$ cat src/rtl/writeback_register_file_if.sv
// Writeback/decode-side bus for the register file: write request, read indices and read results.
interface writeback_register_file_if;
  localparam int unsigned DATA_W = 32;
  localparam int unsigned IDX_W  = 5;

  logic [IDX_W-1:0]  WB_write_reg_1;
  logic [DATA_W-1:0] WB_alu_result;
  logic [DATA_W-1:0] WB_dm_read_data;
  logic              WB_rm_write_data_source;
  logic              WB_rm_write_enable;
  logic [IDX_W-1:0]  ID_read_reg_1;
  logic [IDX_W-1:0]  ID_read_reg_2;
  logic [DATA_W-1:0] ID_read_data_1;
  logic [DATA_W-1:0] ID_read_data_2;
  logic [DATA_W-1:0] WB_write_data;
  logic [DATA_W-1:0] wb_commit_count;

  // Pipeline side: issues writes and read indices, consumes read data.
  modport master (
    output WB_write_reg_1, WB_alu_result, WB_dm_read_data,
           WB_rm_write_data_source, WB_rm_write_enable,
           ID_read_reg_1, ID_read_reg_2,
    input  ID_read_data_1, ID_read_data_2, WB_write_data, wb_commit_count
  );

  // Register file side.
  modport slave (
    input  WB_write_reg_1, WB_alu_result, WB_dm_read_data,
           WB_rm_write_data_source, WB_rm_write_enable,
           ID_read_reg_1, ID_read_reg_2,
    output ID_read_data_1, ID_read_data_2, WB_write_data, wb_commit_count
  );
endinterface

$ cat src/rtl/writeback_register_file.sv
// 32x32 register file with writeback data select, optional write-to-read bypass
// and a commit counter. Register 0 is hardwired to zero.
module writeback_register_file #(
  parameter int unsigned BYPASS_EN = 1
) (
  input logic                       clock,
  input logic                       reset,
  writeback_register_file_if.slave  bus
);
  localparam int unsigned DATA_W   = 32;
  localparam int unsigned IDX_W    = 5;
  localparam int unsigned NUM_REGS = 32;

  logic [DATA_W-1:0] r_regs [NUM_REGS];
  logic [DATA_W-1:0] r_commit_count;
  logic [DATA_W-1:0] w_write_data;
  logic              w_commit;
  logic [DATA_W-1:0] w_read_data_1;
  logic [DATA_W-1:0] w_read_data_2;

  // Select writeback data between ALU result and memory load.
  always_comb begin
    w_write_data = bus.WB_alu_result;
    if (bus.WB_rm_write_data_source) begin
      w_write_data = bus.WB_dm_read_data;
    end
  end

  // A write commits only when enabled, aimed at a real register and outside reset;
  // the reset term also inhibits the bypass path below.
  assign w_commit = bus.WB_rm_write_enable
                  && (bus.WB_write_reg_1 != IDX_W'(0))
                  && !reset;

  // Register storage; entry 0 is never written so it stays zero.
  always_ff @(posedge clock or posedge reset) begin
    if (reset) begin
      for (int unsigned i = 0; i < NUM_REGS; i++) begin
        r_regs[i] <= '0;
      end
    end else if (w_commit) begin
      r_regs[bus.WB_write_reg_1] <= w_write_data;
    end
  end

  // Count committed writes; wraps naturally at 2^32.
  always_ff @(posedge clock or posedge reset) begin
    if (reset) begin
      r_commit_count <= '0;
    end else if (w_commit) begin
      r_commit_count <= r_commit_count + DATA_W'(1);
    end
  end

  // Read port 1: array lookup with optional same-cycle bypass of the pending write.
  always_comb begin
    w_read_data_1 = r_regs[bus.ID_read_reg_1];
    if (bus.ID_read_reg_1 == IDX_W'(0)) begin
      w_read_data_1 = '0;
    end else if ((BYPASS_EN != 0) && w_commit
                 && (bus.ID_read_reg_1 == bus.WB_write_reg_1)) begin
      w_read_data_1 = w_write_data;
    end
  end

  // Read port 2: identical to port 1, bypass applied independently.
  always_comb begin
    w_read_data_2 = r_regs[bus.ID_read_reg_2];
    if (bus.ID_read_reg_2 == IDX_W'(0)) begin
      w_read_data_2 = '0;
    end else if ((BYPASS_EN != 0) && w_commit
                 && (bus.ID_read_reg_2 == bus.WB_write_reg_1)) begin
      w_read_data_2 = w_write_data;
    end
  end

  assign bus.ID_read_data_1  = w_read_data_1;
  assign bus.ID_read_data_2  = w_read_data_2;
  assign bus.WB_write_data   = w_write_data;
  assign bus.wb_commit_count = r_commit_count;

endmodule

$ cat src/flat_wrapper.sv
// flat-port wrapper written by rule: the top's interface ports become plain ports
module writeback_register_file_flat 
#(
  parameter int unsigned BYPASS_EN = 1
)
  (clock, reset, bus_WB_write_reg_1, bus_WB_alu_result, bus_WB_dm_read_data, bus_WB_rm_write_data_source, bus_WB_rm_write_enable, bus_ID_read_reg_1, bus_ID_read_reg_2, bus_ID_read_data_1, bus_ID_read_data_2, bus_WB_write_data, bus_wb_commit_count);
  writeback_register_file_if bus_i ();
  input logic clock;
  input logic reset;
  input wire logic [$bits(bus_i.WB_write_reg_1)-1:0] bus_WB_write_reg_1;
  input wire logic [$bits(bus_i.WB_alu_result)-1:0] bus_WB_alu_result;
  input wire logic [$bits(bus_i.WB_dm_read_data)-1:0] bus_WB_dm_read_data;
  input wire logic [$bits(bus_i.WB_rm_write_data_source)-1:0] bus_WB_rm_write_data_source;
  input wire logic [$bits(bus_i.WB_rm_write_enable)-1:0] bus_WB_rm_write_enable;
  input wire logic [$bits(bus_i.ID_read_reg_1)-1:0] bus_ID_read_reg_1;
  input wire logic [$bits(bus_i.ID_read_reg_2)-1:0] bus_ID_read_reg_2;
  output wire logic [$bits(bus_i.ID_read_data_1)-1:0] bus_ID_read_data_1;
  output wire logic [$bits(bus_i.ID_read_data_2)-1:0] bus_ID_read_data_2;
  output wire logic [$bits(bus_i.WB_write_data)-1:0] bus_WB_write_data;
  output wire logic [$bits(bus_i.wb_commit_count)-1:0] bus_wb_commit_count;
  assign bus_i.WB_write_reg_1 = bus_WB_write_reg_1;
  assign bus_i.WB_alu_result = bus_WB_alu_result;
  assign bus_i.WB_dm_read_data = bus_WB_dm_read_data;
  assign bus_i.WB_rm_write_data_source = bus_WB_rm_write_data_source;
  assign bus_i.WB_rm_write_enable = bus_WB_rm_write_enable;
  assign bus_i.ID_read_reg_1 = bus_ID_read_reg_1;
  assign bus_i.ID_read_reg_2 = bus_ID_read_reg_2;
  assign bus_ID_read_data_1 = bus_i.ID_read_data_1;
  assign bus_ID_read_data_2 = bus_i.ID_read_data_2;
  assign bus_WB_write_data = bus_i.WB_write_data;
  assign bus_wb_commit_count = bus_i.wb_commit_count;
  writeback_register_file #(.BYPASS_EN(BYPASS_EN)) u_core (.clock(clock), .reset(reset), .bus(bus_i));
endmodule
$ cat config.mk
export PLATFORM = asap7
export DESIGN_NAME = writeback_register_file_flat
export DESIGN_NICKNAME = d
export VERILOG_FILES = /design/src/rtl/writeback_register_file_if.sv /design/src/rtl/writeback_register_file.sv /design/src/flat_wrapper.sv
export SDC_FILE = /design/constraint.sdc
export NUM_CORES = 2
export LEC_CHECK = 0
export ABC_AREA = 1
export CORE_MARGIN = 1
export CORE_UTILIZATION = 30
export CORNER = BC
export DETAILED_ROUTE_END_ITERATION = 7
export DONT_BUFFER_PORTS = 1
export PLACE_DENSITY = 0.55
export SYNTH_ARGS = -nofsm -noshare
export SYNTH_HDL_FRONTEND = slang
export SYNTH_SLANG_ARGS = --single-unit
export TNS_END_PERCENT = 50
$ cat constraint.sdc
# times in ps, capacitances in fF
create_clock -name clock -period 4280 [get_ports clock]
set_input_delay 856 -clock clock [delete_from_list [all_inputs] [get_ports clock]]
set_output_delay 856 -clock clock [all_outputs]
set_load 0.5 [all_outputs]
-- Yosys cells after proc, flatten, opt, wreduce, memory -nomap -nowiden
Index checks and enable logic that the tools add are counted.
W data, S select, Z words.
- register bits: 1056
- input port bits: 83
- output and inout bits: 128
- add/subtract/negate cells: 1
- $lt $le $gt $ge: 4
- eq/ne operators: 2
- multiplexer cells: 14
- bitwise operators: 3
- reductions and logical operators: 9
- operators by type and width (operator ; number):
    $bwmux W1024 ; 1
    $bmux W32 S5 ; 2
    $mux W32 ; 10
    $demux W32 S5 ; 1
    $add A32 B1 Y32 const B ; 1
    $ge A6 B6 Y1 const B ; 3
    $not A5 Y6 ; 3
    $eq A5 B5 Y1 ; 2
    $logic_not A5 Y1 ; 2
    $lt A6 B1 Y1 const B ; 1
    $logic_and A1 B1 Y1 ; 5
    $reduce_bool A5 Y1 ; 1
    $logic_not A1 Y1 ; 1

-- Logic depth before layout (Yosys ltp)
- depth in word-level cells: 6
- gate-level depth with buffers: 12

-- Worst setup path after synthesis
Ideal clock, no wire load.
- path type: input to output
- from: in reset
- to: out bus_ID_read_data_2[30]
- arrival time: 3335.2 ps
- required time: 3424.0 ps
- setup slack: 88.8 ps
- stages: 9
- cell sequence: INVx1 -> AND2x2 -> OAI21x1 -> INVx3 -> NAND3x2 -> INVx2 -> BUFx4f -> AO21x1 -> AOI21x1
- cells in the longest elaborated chain, start to end: 5
- ends and longest elaborated chain (item ; line ; RTL):
    from (decl) ; flat_wrapper.sv:9 ; input logic reset;
    $logic_not A1 Y1 ; writeback_register_file.sv:33 ; && !reset;
    $logic_and A1 B1 Y1 ; writeback_register_file.sv:33 ;
    $logic_and A1 B1 Y1 ; writeback_register_file.sv:72 ; && (bus.ID_read_reg_2 == bus.WB_write_reg_1)) begin
    $mux W32 ; writeback_register_file.sv:71 ; end else if ((BYPASS_EN != 0) && w_commit
    $mux W32 ; writeback_register_file.sv:69 ; if (bus.ID_read_reg_2 == IDX_W'(0)) begin
    to (decl) ; flat_wrapper.sv:18 ; output wire logic [$bits(bus_i.ID_read_data_2)-1:0] bus_ID_read_data_2;
No other way between the ends.

-- Worst setup path after layout
- from: in bus_ID_read_reg_2[1]
- to: out bus_ID_read_data_2[31]
- cells in the longest elaborated chain, start to end: 6
- elaborated cells between the ends (all ways): 9
- those cells by class: eq/ne: 1; mux: 5; bitwise: 1; reduce/logical: 2
- ends and longest elaborated chain (item ; line ; RTL):
    from (decl) ; flat_wrapper.sv:16 ; input wire logic [$bits(bus_i.ID_read_reg_2)-1:0] bus_ID_read_reg_2;
    $not A5 Y6 (implied by the code) ; writeback_register_file.sv:68 ; w_read_data_2 = r_regs[bus.ID_read_reg_2];
    $bmux W32 S5 ; writeback_register_file.sv:68 ;
    $mux W32 (implied by the code) (2 in series) ; writeback_register_file.sv:68 ;
    $mux W32 ; writeback_register_file.sv:71 ;
    $mux W32 * ; writeback_register_file.sv:69 ;
Mark *: on every way between the ends. The rest lies on a longest branch, timed or not. The select of a mux whose other input is x is not followed.

==> flow_summary.yaml <==
setup_path:
  path_delay_family: "buffers and inverters"
  r2r_start: "u_core.bus.wb_commit_count[1]"
  crit_arrival_ps: 1453
  worstSetupPathType: "input port to primary output"
  slowest_stage: "INVx3"
  cp-startpoint: "bus_ID_read_reg_2[1]"
  cp.required_ps: 3424
  cp-start-kind: "input port"
  reg2reg_depth: 8
  cp_common_cell: "AOI21x1"
  critPathMaxStageDelay_ps: 116
  r2r_end: "u_core.bus.wb_commit_count[21]"
  endpoint_kind: "primary output"
  cp_num_buf_inv: 4
  endpoint: "bus_ID_read_data_2[31]"
  worstSetupPathDepth: 10
  rrSetupSlack_ps: 4029
  cp_max_fo: 98
  crit_chain: "BUFx24, INVx3, BUFx6f, BUFx3, AND3x1, NOR2x1, NAND3x1, AOI21x1, NAND2x1, AOI21x1"
sta:
  slew_headroom: -0.3931
  worst_slew_pin_slew_ps: 445.8
  drv_slew: 247
  whs_ps: 38.47
  finClkSkew_ps: 4.908
  fin_setup_tns_ps: 0
  max_freq_mhz: 433.1
  hold_violations: 0
  rsz0062_at_grt: "false"
  period_needed_ps: 2309
  fin_crit_sh: 0.5395
  setup_viol: 0
clock_tree:
  cts_resized: 0
  cts-buffers-inserted: 55
  htree_levels: 2
  post-cts-setup-buffer-count: 0
  clk_pin_slew_ps: 13
  cts_root_buf: "BUFx16f"
  cts_buffer_depth: 3
  postCtsHoldBufs: 0
  clk_latency_ps: 86
  cts_tree: "done"
  clkSinkCount: 1024
drt:
  wl_per_cell_um: 4.123
  firstDrtPassIters: 5
  m4WireLength_um: 5438
  drt-total-wl_um: 38020
  dr.first_iter.drc_count: 1830
  wl_m2_um: 13360
  routed_via_density: 8.995
  vias: 82940
  remaining_drc_errors: 0
  wl_m3_um: 17870
  ant_nets: 0
logic_synthesis:
  synth_top_flop_cell: "DFFASRHQNx1"
  ys_types: 37
  synth_commonest_cells: "AO21x1 (1027), DFFASRHQNx1 (1024), OAI21x1 (1015), NAND2x1 (1010), NOR2x1 (960)"
  synthArstFlopShare: 1.000
  synth_top_area_frac: 0.3721
  yosys.area.top_type: "DFFASRHQNx1"
  synth_seq_area_share: 0.3721
  avgSynthCellArea_um2: 0.1299
  yosys-top-cells-area: "DFFASRHQNx1 (37%), OAI21x1 (11%), AO21x1 (8.6%)"
  synth_area_um2: 1043
  post-synth-top-count-cell: "AO21x1"
  synthCells: 8028
  yosys_warnings: 1
  yosys_register_bits: 1024
min_path:
  hp-class: "flop to flop"
job:
  maxCapViolCount: 0
floorplan:
  fp.dieW_um: 60.97
  die_area_um2: 3717
  num_rows: 218
  pin_count: 211
  start_util: 0.3008
  fp.dieH_um: 60.97
  core_area_um2: 3468
pwr:
  power_leakage_nw: 529.5
  p_per_area_nw_per_um2: 978.5
  vdd_drop_max_mv: 0.5705
  power_mw: 1.080
layout:
  antenna_cells: 0
  area_growth_syn_to_layout_pct: 5.847
  layout-drive-gt1-share: 0.1185
  multi_input_area_um2: 574.4
  n_fill_cell: 15890
  seqCellArea_um2: 388.2
  nets: 8606
global_routing:
  grt_usage: 0.1187
  grt_pass1_wl_um: 51110
  overflow: 0
  grt_pass1_vias: 68170
  grt_max_degree: 186
place:
  place.gp.congestion: 0.5870
  io_buffers: 0
  dp_hpwl_um: 22060
outcome:
  status: "finished, violations left"
  violations: "max-slew violations"
-- state kept, by name, indices dropped and copies added, names as in the netlist --
signal / flops
u_core.bus.wb_commit_count: 32
u_core.r_regs: 992
-- layout by cell type (no fill, tap or decap), drive strengths merged --
cell type and instances:
AOI22 11, NAND3 51, CKINVDC 3, OR2 2, AOI21 637, AND4 8
OA21 535, AO221 1, XOR2 23, AND5 1, OR4 17, AO22 4
NAND2 1019, BUF 226, XNOR2 6, NOR3 18, AND2 148, INV 627
AO21 1027, OAI21 1015, AND3 39, AOI221 14, DFFASRHQN 1024, OAI22 9
AOI211 115, TIEHI 1024, NOR2 961
-- power by group --
| group | total [mW] | internal, mW | switching [mW] | leakage (nW) |
|---|---|---|---|---|
| clock | 0.341 | 0.198 | 0.143 | 29.9 |
| combinational | 0.314 | 0.131 | 0.182 | 380 |
| sequential | 0.426 | 0.370 | 0.0556 | 120 |
| total | 1.08 | 0.699 | 0.381 | 529 |
-- area by class of cell --
class,instances,area share
inverter,612,0.02456
clock buffer,81,0.02539
multi-input combinational,5661,0.5202
clock inverter,18,0.002060
tap,656,0.01732
tie,1024,0.04056
sequential,1024,0.3515
timing repair buffer,145,0.01841
-- metal layers --
layer	share of wire	up-vias	track usage
M6	0.0022	6	0.002292
M2	0.35	48920	0.2780
M3	0.47	7105	0.2356
M1	-	26440	-
M5	0.033	34	0.02541
M7	0	-	0
M4	0.14	433	0.04108
-- cell families (layout without fill, tap and decap cells) --
group | count (synthesis) | after routing | share of synthesized area
other | 1 | 1024 | 0.00004193
xor gates and xnor gates | 29 | 29 | 0.004458
AOI/OAI and AO/OA | 3368 | 3368 | 0.3486
buffers and inverters | 1342 | 856 | 0.07881
and+or+nand+nor | 2264 | 2264 | 0.1960
DFF | 1024 | 1024 | 0.3721
-- worst register-to-register path, delay by kind of cell, from the launching register on --
| kind | cells | stage delay, ps |
|---|---|---|
| buffers and inverters | 1 | 16 |
| DFF | 1 | 56 |
| xor gates and xnor gates | 1 | 25 |
| and+or+nand+nor | 6 | 141 |
-- worst min-delay path by stage --
| stage | startpoint | endpoint | slack (ps) | depth (start not counted) |
|---|---|---|---|---|
| CTS | u_core.r_regs[221] | u_core.r_regs[221] | 39 | 1 |
| global placement | u_core.r_regs[182] | u_core.r_regs[182] | 38 | 1 |
| global route | u_core.r_regs[202] | u_core.r_regs[202] | 40 | 1 |
| floorplan | u_core.r_regs[221] | u_core.r_regs[221] | 37 | 1 |
| detailed placement | u_core.r_regs[221] | u_core.r_regs[221] | 39 | 1 |
| finish | u_core.r_regs[191] | u_core.r_regs[191] | 38 | 1 |
-- metrics by stage --
stage | util | cells | setup WS (ps) | area (um^2)
2_1_floorplan | - | 9051 | 88.84 | 1088
3_3_place_gp | 0.3087 | 9112 | 2084 | 1070
3_5_place_dp | 0.3088 | 9113 | 2078 | 1071
4_1_cts | 0.3175 | 9212 | 2072 | 1101
5_1_grt | 0.3184 | 9221 | 2005 | 1104
6_report | 0.3184 | 9221 | 1971 | 1104
(Power assumes the default switching activity.)
